[config.mk]
export PLATFORM = asap7
export DESIGN_NAME = control_unit
export DESIGN_NICKNAME = d
export VERILOG_FILES = /design/src/rtl/control_unit.sv
export SDC_FILE = /design/constraint.sdc
export NUM_CORES = 1
export LEC_CHECK = 0
export BUFFER_PORTS_ARGS = -buffer_cell BUFx2_ASAP7_75t_R
export CELL_PAD_IN_SITES_DETAIL_PLACEMENT = 0
export CELL_PAD_IN_SITES_GLOBAL_PLACEMENT = 1
export CORE_MARGIN = 1.2
export CORE_UTILIZATION = 40
export CORNER = BC
export DETAILED_ROUTE_END_ITERATION = 16
export GPL_ROUTABILITY_DRIVEN = 1
export PLACE_DENSITY_LB_ADDON = 0.1
export SYNTH_ARGS = -nofsm -noshare
export SYNTH_HDL_FRONTEND = slang
export SYNTH_SLANG_ARGS = --single-unit
export TNS_END_PERCENT = 5
[constraint.sdc]
# times in ps, capacitances in fF
create_clock -name clk -period 250 [get_ports clk]
set_input_delay 0 -clock clk [delete_from_list [all_inputs] [get_ports clk]]
set_output_delay 0 -clock clk [all_outputs]
set_load 2 [all_outputs]
[src/rtl/control_unit.sv]
// Multicycle MIPS-subset controller: two-process FSM driving datapath selects,
// register loads and the memory write strobe from opCode/funct/eqf/ov.
module control_unit #(
   parameter int unsigned MEM_WAIT = 1
) (
   input  logic       clk,
   input  logic       reset,
   input  logic [5:0] opCode,
   input  logic [5:0] funct,
   input  logic       eqf,
   input  logic       ov,
   output logic       MemCtrl,
   output logic       PCCtrl,
   output logic       IRWrite,
   output logic       RegWrite,
   output logic       ALUOutCtrl,
   output logic       EPCCtrl,
   output logic [1:0] IorD,
   output logic [1:0] ALUSrcA,
   output logic [1:0] ALUSrcB,
   output logic [1:0] RegDst,
   output logic [1:0] LSCtrl,
   output logic [1:0] SSCtrl,
   output logic [1:0] ExcptCtrl,
   output logic [2:0] PCSrc,
   output logic [2:0] ALUCtrl,
   output logic [3:0] DataSrc,
   output logic [4:0] state
);

   typedef enum logic [4:0] {
      st_rst    = 5'd0,  st_fetch = 5'd1,  st_fwait = 5'd2,  st_irld  = 5'd3,
      st_decode = 5'd4,  st_rdec  = 5'd5,  st_alur  = 5'd6,  st_wbr   = 5'd7,
      st_jr     = 5'd8,  st_addi  = 5'd9,  st_wbi   = 5'd10, st_br    = 5'd11,
      st_addr   = 5'd12, st_lrd   = 5'd13, st_lwait = 5'd14, st_lwb   = 5'd15,
      st_stwr   = 5'd16, st_lui   = 5'd17, st_j     = 5'd18, st_jal0  = 5'd19,
      st_jal1   = 5'd20, st_exc   = 5'd21, st_ewait = 5'd22, st_ejmp  = 5'd23
   } state_t;

   localparam logic [2:0] last = 3'(MEM_WAIT - 1);

   state_t     cur, nxt;
   logic [2:0] cnt, cnt_nxt;
   logic [1:0] excode, exc_nxt;

   always_ff @(posedge clk) begin
      if (!reset) begin
         cur    <= st_rst;
         cnt    <= '0;
         excode <= '0;
      end else begin
         cur <= nxt;
         cnt <= cnt_nxt;
         if (nxt == st_exc)
            excode <= exc_nxt;
      end
   end

   assign state = cur;

   always_comb begin
      MemCtrl    = 1'b0;
      PCCtrl     = 1'b0;
      IRWrite    = 1'b0;
      RegWrite   = 1'b0;
      ALUOutCtrl = 1'b0;
      EPCCtrl    = 1'b0;
      IorD       = '0;
      ALUSrcA    = '0;
      ALUSrcB    = '0;
      RegDst     = '0;
      LSCtrl     = '0;
      SSCtrl     = '0;
      ExcptCtrl  = '0;
      PCSrc      = '0;
      ALUCtrl    = '0;
      DataSrc    = '0;
      nxt        = cur;
      cnt_nxt    = '0;
      exc_nxt    = '0;
      case (cur)
         st_rst: nxt = st_fetch;
         st_fetch: begin
            ALUSrcB = 2'd1;
            ALUCtrl = 3'b001;
            PCCtrl  = 1'b1;
            nxt     = st_fwait;
         end
         st_fwait: begin
            if (cnt == last) nxt = st_irld;
            else             cnt_nxt = cnt + 3'd1;
         end
         st_irld: begin
            IRWrite = 1'b1;
            nxt     = st_decode;
         end
         st_decode: begin
            ALUSrcB    = 2'd3;
            ALUCtrl    = 3'b001;
            ALUOutCtrl = 1'b1;
            case (opCode)
               6'h00:        nxt = st_rdec;
               6'h08:        nxt = st_addi;
               6'h04, 6'h05: nxt = st_br;
               6'h23, 6'h2B: nxt = st_addr;
               6'h0F:        nxt = st_lui;
               6'h02:        nxt = st_j;
               6'h03:        nxt = st_jal0;
               default:      nxt = st_exc;
            endcase
         end
         st_rdec: begin
            case (funct)
               6'h20, 6'h22, 6'h24: nxt = st_alur;
               6'h08:               nxt = st_jr;
               default:             nxt = st_exc;
            endcase
         end
         st_alur: begin
            ALUSrcA    = 2'd1;
            ALUOutCtrl = 1'b1;
            case (funct)
               6'h22:   ALUCtrl = 3'b010;
               6'h24:   ALUCtrl = 3'b011;
               default: ALUCtrl = 3'b001;
            endcase
            // and cannot overflow; ov only diverts add/sub
            if (ov && funct != 6'h24) begin
               nxt     = st_exc;
               exc_nxt = 2'd1;
            end else begin
               nxt = st_wbr;
            end
         end
         st_wbr: begin
            RegDst   = 2'd1;
            RegWrite = 1'b1;
            nxt      = st_fetch;
         end
         st_jr: begin
            ALUSrcA = 2'd1;
            PCCtrl  = 1'b1;
            nxt     = st_fetch;
         end
         st_addi: begin
            ALUSrcA    = 2'd1;
            ALUSrcB    = 2'd2;
            ALUCtrl    = 3'b001;
            ALUOutCtrl = 1'b1;
            if (ov) begin
               nxt     = st_exc;
               exc_nxt = 2'd1;
            end else begin
               nxt = st_wbi;
            end
         end
         st_wbi: begin
            RegWrite = 1'b1;
            nxt      = st_fetch;
         end
         st_br: begin
            ALUSrcA = 2'd1;
            ALUCtrl = 3'b111;
            PCSrc   = 3'd1;
            PCCtrl  = eqf ^ (opCode == 6'h05);
            nxt     = st_fetch;
         end
         st_addr: begin
            ALUSrcA    = 2'd1;
            ALUSrcB    = 2'd2;
            ALUCtrl    = 3'b001;
            ALUOutCtrl = 1'b1;
            nxt        = (opCode == 6'h2B) ? st_stwr : st_lrd;
         end
         st_lrd: begin
            IorD = 2'd2;
            nxt  = st_lwait;
         end
         st_lwait: begin
            IorD = 2'd2;
            if (cnt == last) nxt = st_lwb;
            else             cnt_nxt = cnt + 3'd1;
         end
         st_lwb: begin
            DataSrc  = 4'd1;
            RegWrite = 1'b1;
            nxt      = st_fetch;
         end
         st_stwr: begin
            IorD    = 2'd2;
            MemCtrl = 1'b1;
            nxt     = st_fetch;
         end
         st_lui: begin
            DataSrc  = 4'd6;
            RegWrite = 1'b1;
            nxt      = st_fetch;
         end
         st_j: begin
            PCSrc  = 3'd2;
            PCCtrl = 1'b1;
            nxt    = st_fetch;
         end
         st_jal0: begin
            ALUOutCtrl = 1'b1;
            nxt        = st_jal1;
         end
         st_jal1: begin
            RegDst   = 2'd3;
            RegWrite = 1'b1;
            PCSrc    = 3'd2;
            PCCtrl   = 1'b1;
            nxt      = st_fetch;
         end
         st_exc: begin
            ALUSrcB   = 2'd1;
            ALUCtrl   = 3'b010;
            EPCCtrl   = 1'b1;
            IorD      = 2'd3;
            ExcptCtrl = excode;
            nxt       = st_ewait;
         end
         st_ewait: begin
            IorD      = 2'd3;
            ExcptCtrl = excode;
            if (cnt == last) nxt = st_ejmp;
            else             cnt_nxt = cnt + 3'd1;
         end
         st_ejmp: begin
            LSCtrl    = 2'd2;
            PCSrc     = 3'd3;
            PCCtrl    = 1'b1;
            ExcptCtrl = excode;
            nxt       = st_fetch;
         end
         default: nxt = st_rst;
      endcase
   end

endmodule

==> results of run 1 <==
[worst max-delay path: cells and delay by family, from the launching register on]
family,cells,cell delay (ps)
AO/OA/AOI/OAI,3,48
buffers and inverters,1,26
flip-flops,1,64
AND/OR/NAND/NOR,3,84
[path summary, 6_finish.rpt]
check / start / to / slack (ps) / cells past startpoint
setup reg to reg: state[1] / excode[0] / 24 / 7
hold / removal: reset / state[1] / 2 / 3
hold reg to reg: cnt[0] / cnt[0] / 48 / 1
setup / recovery: state[1] / excode[0] / 24 / 7
[report_power, final]
group | total [mW] | internal [mW] | leakage, nW | switching (mW)
clock network | 0.0405 | 0.0212 | 0.174 | 0.0194
registers | 0.0968 | 0.0707 | 1.47 | 0.0261
logic | 0.358 | 0.174 | 16.6 | 0.184
total | 0.495 | 0.265 | 18.2 | 0.230
[per-stage QoR]
stage / hold slack (ps) / total power [mW] / setup WS (ps) / cells
floorplan: 0.2333 / 0.3982 / 42.67 / 204
global placement: 19.72 / 0.4563 / 27.17 / 285
detailed placement: 19.77 / 0.4552 / 24.13 / 285
CTS: 1.443 / 0.4956 / 25.77 / 291
global route: 1.224 / 0.5144 / 18.27 / 291
finish: 1.798 / 0.4951 / 24.27 / 291
[cells by family (layout without fill, tap and decap cells)]
| logic type | after synthesis | after routing | synth area share |
|---|---|---|---|
| compound gates | 51 | 51 | 0.2634 |
| xor+xnor | 6 | 6 | 0.04435 |
| buf+inv | 41 | 76 | 0.1478 |
| flops | 9 | 9 | 0.1210 |
| other cells | 1 | 7 | 0.002016 |
| simple gates | 90 | 90 | 0.4214 |
[routing by layer]
metal / global-route usage / vias to the layer above / wire length (um)
M1: - / 776 / -
M2: 0.1480 / 1029 / 212
M3: 0.1538 / 143 / 282
M4: 0.01257 / 32 / 36
M5: 0.02479 / 0 / 27
M6: 0 / 0 / 0
M7: 0 / - / 0
[cell usage after synthesis, types with 2 or more instances]
cell and instances:
AND4x1 4, AND2x4 2, AOI211x1 3, OR4x1 4
BUFx4f 2, OR3x4 4, NAND3x1 2, INVx3 2
AO32x1 5, AND3x1 17, BUFx6f 7, AOI21x1 3
OR5x1 4, AO21x1 15, NOR2x1 8, DFFHQNx1 9
OA21x2 9, INVx1 15, OAI21x1 6, OR3x1 4
OR2x2 4, AO221x1 4, XOR2x2 5, OA211x2 4
AND2x2 22, BUFx2 12, AND5x1 2, NAND2x1 5
AND3x2 2
[layout make-up]
cell class / count / share of cell area
Multi-Input combinational cell: 147 / 0.6182
Timing Repair Buffer: 53 / 0.1578
Sequential cell: 9 / 0.1026
Tap cell: 52 / 0.05926
Inverter: 19 / 0.03875
Tie cell: 7 / 0.01197
Clock buffer: 4 / 0.01140
[registers in the layout (all words and copies together), names as in the netlist]
register,cells
cnt,3
excode,1
state,5
==> impl_metrics.ini, run 1 <==
[setup_path]
cpMaxStageDelayCell = DFFHQNx1
critical_path_required_ps = 277
crit_path_start_kind = flip-flop
crit_path_end_kind = flip-flop
critPathArrivalTime_ps = 253
cp_max_fo = 9
critical_path_class = reg2reg
cp_cell_sequence = BUFx3 > AND5x1 > AND3x1 > AO221x1 > AOI211x1 > OR4x1 > AO22x2
critical_path.max_stage_delay_ps = 64

[clock_network]
cts_tree = done
cts_buffers = 3
clockBufferDepth = 2
cts-resized-gates = 0
clock-root-buffer = BUFx2
ctsHtreeMaxLevel = 1
cts.sinks = 9
postCtsSetupBuffers = 0
clk_latency_ps = 29
cts-hold-fix-buffers = 2
clk_pin_slew_ps = 13

[floorplanning]
core_area_sq_um = 51.18
die_h_um = 9.764
die_area_sq_um = 95.34
std_cell_rows = 26
start_util = 0.4239
pin_count = 51
chipWidth_um = 9.764

[sta]
period_minus_slack_ps = 225.7
max_freq_mhz = 4430
setup_viol = 0
maxSlewViolCount = 0
worstMarginPinSlew_ps = 72.26
hold_viol_final = 0
max_slew_margin = 0.7742
skew_ps = 1.332
rsz0062_at_grt = false
tns_ps = 0
finalCritPeriodShare = 0.9029

[cells_and_area]
multi_input_area_sq_um = 15.82
layout_commonest_cell = BUFx2
design_area_sq_um = 25.59
n_antenna_cell = 0
seq_area_sq_um = 2.624
filler_cell_count = 321
num-nets-final = 256
syn_to_final_growth_pct = 17.94
mostFrequentLayoutCells = 49 x BUFx2, 22 x AND2x2, 17 x AND3x1, 15 x INVx1, 15 x AO21x1
layout-drive-gt1-share = 0.5021
finish.utilization = 0.5000

[placement]
routabilityCongestion = 0.5930
place_area_sq_um = 25.15
hpwl_um = 460.1
portBuffers = 43

[synth]
synthArstFlopShare = 0
ys_seq_area_frac = 0.1210
synthCells = 198
synth.avg_cell_area_sq_um = 0.1096
yosysTopAreaCellShare = 0.1210
ys_dominant_reg_cell = DFFHQNx1
ys_warn_count = 1
syn_area_sq_um = 21.70
ys_seq_elements = 9
netlist_top_cells_area = DFFHQNx1 12%, AND2x2 8.9%, AND3x1 6.9%, AO21x1 6.0%, BUFx6f 4.7%
synth_largest_area_cell = DFFHQNx1
synthDistinctLibCells = 42

[detailed_routing]
wl_per_cell_um = 1.921
drc = 0
postRouteAntennaNets = 0
vias = 1980
first_iter_violations = 30
wl_um = 559
viasPerCell = 6.804
drt_pass1_iterations = 4

[power]
power.leakage_nw = 18.21
ir_worst_vdd_uv = 4194
power_density_nw_per_um2 = 19350

[run_status]
outcome = complete, no violations

[global_routing]
grt_util_all_layers = 0.07082
grt_pass1_wl_um = 902
grt_max_degree = 21
grt_pass1_vias = 1923
grt-ovfl-total = 0

[flow_run]
maxCapViolations = 0

[worst_hold_path]
hp-class = in2reg
(Power assumes the default switching activity.)
==> inputs of run 2 (changes only) <==
--- a/config.mk
+++ b/config.mk
@@ -12,7 +12,9 @@
 export CORE_UTILIZATION = 40
 export CORNER = BC
+export CTS_CLUSTER_SIZE = 10
 export DETAILED_ROUTE_END_ITERATION = 16
 export GPL_ROUTABILITY_DRIVEN = 1
 export PLACE_DENSITY_LB_ADDON = 0.1
+export SETUP_SLACK_MARGIN = 40.0
 export SYNTH_ARGS = -nofsm -noshare
 export SYNTH_HDL_FRONTEND = slang
==> constraint.sdc (replaced) <==
# times in ps, capacitances in fF
create_clock -name clk -period 250 [get_ports clk]
set_input_delay 0 -clock clk [delete_from_list [all_inputs] [get_ports clk]]
set_output_delay 0 -clock clk [all_outputs]
set_load 0.5 [all_outputs]
==> run 2 against run 1 <==
Net effect:
- combinational power rose by 20%
- core utilization rose by 5.0 points
- clock power barely moved
- sequential power fell by 2%
- sequential share of layout area fell by 0.67 points
- register-to-register slack improved by 18 ps
- setup slack improved by 18 ps
- largest cell class unchanged
==> impl_metrics.ini, run 2 (same netlist as run 1, synthesis figures left out) <==
[cells_and_area]
mostFrequentLayoutCells = 51 x BUFx2, 21 x AND2x2, 21 x BUFx3, 17 x AND3x1, 15 x AO21x1
syn_to_final_growth_pct = 29.70
layout-drive-gt1-share = 0.5725
num-nets-final = 279
stdcell_count = 314
layout_commonest_cell = BUFx2
n_antenna_cell = 0
largest_reg_flops = 5

[sta]
hold_viol_final = 0
rsz0062_at_grt = false
max_slew_margin = 0.8776
setup_viol = 0
maxSlewViolCount = 0
tns_ps = 0
worstMarginPinSlew_ps = 39.15
finalCritPeriodShare = 0.8294
skew_ps = 1.396
max_freq_mhz = 4823
period_minus_slack_ps = 207.4

[floorplanning]
std_cell_rows = 26
chipWidth_um = 9.764
core_area_sq_um = 51.18
start_util = 0.4239
die_h_um = 9.764
die_area_sq_um = 95.34
pin_count = 51

[clock_network]
cts.sinks = 9
ctsHtreeMaxLevel = 1
clockBufferDepth = 2
clk_pin_slew_ps = 13
clk_latency_ps = 29
clock-root-buffer = BUFx2
cts_tree = done
cts_buffers = 3

[placement]
hpwl_um = 460.1
dpl.cell_count = 285
portBuffers = 43
routabilityCongestion = 0.5930

[detailed_routing]
postRouteAntennaNets = 0
wl_um = 616
viasPerCell = 6.796
drt_pass1_iterations = 3
drc = 0
first_iter_violations = 48
wl_per_cell_um = 1.962
vias = 2134

[setup_path]
cp_num_buf_inv = 1
cp_cell_sequence = BUFx6f > OR4x1 > OR3x1 > NAND3x1 > NOR3x1 > OR4x1 > AO22x2
crit_path_start_kind = flip-flop
critical_path.max_stage_delay_ps = 54
critPathArrivalTime_ps = 233
critical_path_required_ps = 276
critical_path_class = reg2reg
cp_max_fo = 4
cpMostUsedCell = OR4x1
cpMaxStageDelayCell = DFFHQNx2
critPathTopFamily = simple AND/OR/NAND/NOR gates
crit_path_end_kind = flip-flop

[global_routing]
grt-ovfl-total = 0
grt_pass1_wl_um = 923
grt_max_degree = 21
grt_util_all_layers = 0.07251
grt_pass1_vias = 1967

[worst_hold_path]
hp-class = in2reg

[power]
p_comb_frac = 0.760
power.leakage_nw = 21.80
sequentialPowerShare = 0.168
power_density_nw_per_um2 = 20090
ir_worst_vdd_uv = 4224
intPower_uw = 327.8
clockPowerShare = 0.072
power_switching_uw = 237.6
swShare = 0.4202

[run_status]
outcome = complete, no violations

[flow_run]
maxCapViolations = 0
[run 2: cell count changes in the layout (fill, tap and decap cells not counted), moves of 2 or more]
cell | previous run | this run
BUFx3 | 7 | 21
BUFx6f | 1 | 7
DFFHQNx2 | 0 | 5
BUFx2 | 49 | 51
INVx4 | 1 | 3
DFFHQNx1 | 9 | 4
[run 2: routing by layer]
metal	routed length (um)	vias to the layer above	track usage	share of wire
M7	0	-	0	0
M6	0	0	0	0
M5	31	0	0.02479	0.050
M4	49	37	0.01257	0.080
M3	314	165	0.1605	0.51
M2	220	1110	0.1487	0.36
M1	-	822	-	-
[run 2: final timing paths]
path	startpoint	end	slack (ps)	depth (start not counted)
worst max-delay path	state[3]	excode[0]	43	7
worst max register to register	state[3]	excode[0]	43	7
worst min register to register	cnt[0]	cnt[0]	48	1
worst min-delay path	reset	excode[0]	2	3
[run 2: cell type report]
type,instances,area (sq um)
Sequential cell,9,2.697
Multi-Input combinational cell,147,15.94
Timing Repair inverter,1,0.05832
Tie cell,7,0.3062
Timing Repair Buffer,75,6.284
Inverter,19,1.050
Fill cell,319,23.04
Clock buffer,4,0.2916
Tap cell,52,1.516
[run 2: tightest hold or removal path: stages]
cell	delay (ps)
BUFx2	10
BUFx2	16
AO22x2	16
[run 2: per-stage QoR]
stage	area, sq um	setup WS, ps	total power, mW	utilization	hold slack [ps]
2_1_floorplan	21.96	44.59	0.3804	-	0.2333
3_3_place_gp	25.15	27.17	0.4384	0.4915	19.72
3_5_place_dp	25.15	24.13	0.4372	0.4915	19.77
4_1_cts	26.32	40.01	0.5040	0.5142	1.824
5_1_grt	28.14	38.69	0.5843	0.5499	1.848
6_report	28.14	42.64	0.5655	0.5499	2.215
[run 2: timing repair]
item                                    in CTS  in global routing
hold buffers                                 2                  0
pin swaps                                    0                  8
hold endpoints to repair                     6                  0
setup buffers                                7                 13
gates resized for setup                      4                 15
gates cloned                                 0                  3
endpoints found under the setup margin       2                  1
[run 2: power groups by stage]
stage | combinational [mW] | clock [mW] | sequential (mW)
2_1_floorplan | 0.292 | 0 | 0.0883
3_3_place_gp | 0.340 | 0 | 0.0982
3_5_place_dp | 0.339 | 0 | 0.0985
4_1_cts | 0.373 | 0.0406 | 0.0907
5_1_grt | 0.445 | 0.0437 | 0.0960
6_report | 0.430 | 0.0406 | 0.0951
==> inputs of run 3 (changes only) <==
clock period = 215 ps   (was 250 ps; I/O delays follow)
==> run 3 against run 2 <==
Net effect:
- clock power up 19%
- global-route usage up 0.46 points
- sequential cell count unchanged
- total power up 18%
- combinational power up 20%
- clock skew up 0.28 ps
- setup slack worse by 34 ps
- via count up 0.28%
- largest cell class unchanged
- the run now ends with hold timing unresolved
- non-clock buffer count down 1
- count of clock-buffer cells in the layout unchanged
==> impl_metrics.ini, run 3 (same netlist as run 1, synthesis figures left out) <==
[clock_network]
ctsHtreeMaxLevel = 1
clockBufferDepth = 2
cts.sinks = 9
clk_latency_ps = 29
clock-root-buffer = BUFx2
cts-hold-fix-buffers = 1
cts_tree = done
clk_pin_slew_ps = 14
cts_buffers = 3

[floorplanning]
die_h_um = 9.764
start_util = 0.4239
die_area_sq_um = 95.34
chipWidth_um = 9.764
std_cell_rows = 26
core_area_sq_um = 51.18
pin_count = 51

[sta]
finalCritPeriodShare = 0.9600
tns_ps = 0
hold_viol_final = 3
period_minus_slack_ps = 206.4
skew_ps = 1.678
max_slew_margin = 0.8765
max_freq_mhz = 4845
holdWs_ps = -12.88
setup_viol = 0
maxSlewViolCount = 0
rsz0062_at_grt = true
worstMarginPinSlew_ps = 39.50

[detailed_routing]
first_iter_violations = 50
drt_pass1_iterations = 4
postRouteAntennaNets = 0
drc = 0
wl_per_cell_um = 1.994
wl_um = 622
vias = 2140
viasPerCell = 6.859

[run_status]
violations = hold timing
outcome = complete, but fails checks

[placement]
portBuffers = 43
routabilityCongestion = 0.5993
place_area_sq_um = 25.97
hpwl_um = 485.1

[flow_run]
maxCapViolations = 0

[global_routing]
grt-ovfl-total = 0
grt_pass1_wl_um = 974
grt_pass1_vias = 2038
grt_max_degree = 20
grt_util_all_layers = 0.07712

[setup_path]
cp_cell_sequence = BUFx6f > INVx4 > AND5x2 > AO21x1 > AND3x2 > AOI211x1 > OR4x1 > AO22x2
cp_max_fo = 4
crit_path_start_kind = flip-flop
reg2reg_slack_ps = 9
critical_path_required_ps = 241
critPathArrivalTime_ps = 233
critical_path_class = reg2reg
critical_path.max_stage_delay_ps = 50
cpMaxStageDelayCell = DFFHQNx2
crit_path_end_kind = flip-flop

[cells_and_area]
multi_input_area_sq_um = 16.13
design_area_sq_um = 28.17
layout-drive-gt1-share = 0.5654
seq_area_sq_um = 2.668
syn_to_final_growth_pct = 29.84
num-nets-final = 277
largest_reg_flops = 5
filler_cell_count = 299
layout_commonest_cell = BUFx2
n_antenna_cell = 0
mostFrequentLayoutCells = 48 x BUFx2, 23 x BUFx3, 20 x AND2x2, 16 x AND3x1, 15 x AO21x1

[power]
intPower_uw = 386.9
swShare = 0.4193
p_comb_frac = 0.775
power_switching_uw = 279.3
ir_worst_vdd_uv = 4263
power_density_nw_per_um2 = 23650
power.leakage_nw = 21.84
clockPowerShare = 0.073
sequentialPowerShare = 0.152

[worst_hold_path]
hp-class = in2reg
run 3: timing repair:
item | in CTS | in global routing
gates resized for setup | 3 | 1
pin swaps | 7 | 4
endpoints found under the setup margin | 14 | 26
endpoints found under the hold margin | 6 | 3
setup buffers | 15 | 3
run 3: worst max-delay path, delay by kind of cell, from the launching register on:
kind / cells / cell delay, ps
buffers and inverters: 2 / 24
AOI/OAI and AO/OA: 3 / 44
and+or+nand+nor: 3 / 84
DFF: 1 / 50
run 3: metal layers:
metal / wire (um) / global-route usage / share of wire / vias up
M1: - / - / - / 818
M2: 220 / 0.1591 / 0.35 / 1115
M3: 317 / 0.1689 / 0.51 / 175
M4: 57 / 0.01593 / 0.092 / 32
M5: 27 / 0.02523 / 0.043 / 0
M6: 0 / 0 / 0 / 0
M7: 0 / 0 / 0 / -
run 3: final timing paths:
check	cells after the start	to	start
max	8	excode[0]	state[1]
min	2	state[3]	reset
max reg2reg	8	excode[0]	state[1]
min reg2reg	1	cnt[0]	cnt[0]
run 3: power by group through the flow:
stage / clock, mW / combinational (mW) / sequential [mW]
global route: 0.0512 / 0.536 / 0.102
global placement: 0 / 0.435 / 0.108
CTS: 0.0481 / 0.503 / 0.101
floorplan: 0 / 0.347 / 0.107
finish: 0.0485 / 0.516 / 0.101
detailed placement: 0 / 0.436 / 0.108
run 3: layout make-up:
type / count / area share
clock buffer: 4 / 0.01035
inverter: 19 / 0.03623
multi-input combinational: 147 / 0.5725
sequential: 9 / 0.09472
tap: 52 / 0.05383
tie: 7 / 0.01087
timing repair buffer: 74 / 0.2215
run 3: through the flow:
stage	hold WS [ps]	setup WS, ps	power (mW)	std cells	util
after floorplan	0.2333	18.77	0.4540	204	-
after global placement	19.16	6.174	0.5430	289	0.5074
after detailed placement	18.80	6.027	0.5438	289	0.5074
after CTS	-13.15	11.87	0.6523	309	0.5442
after global routing	-13.90	7.456	0.6892	312	0.5504
final	-12.88	8.597	0.6662	312	0.5504
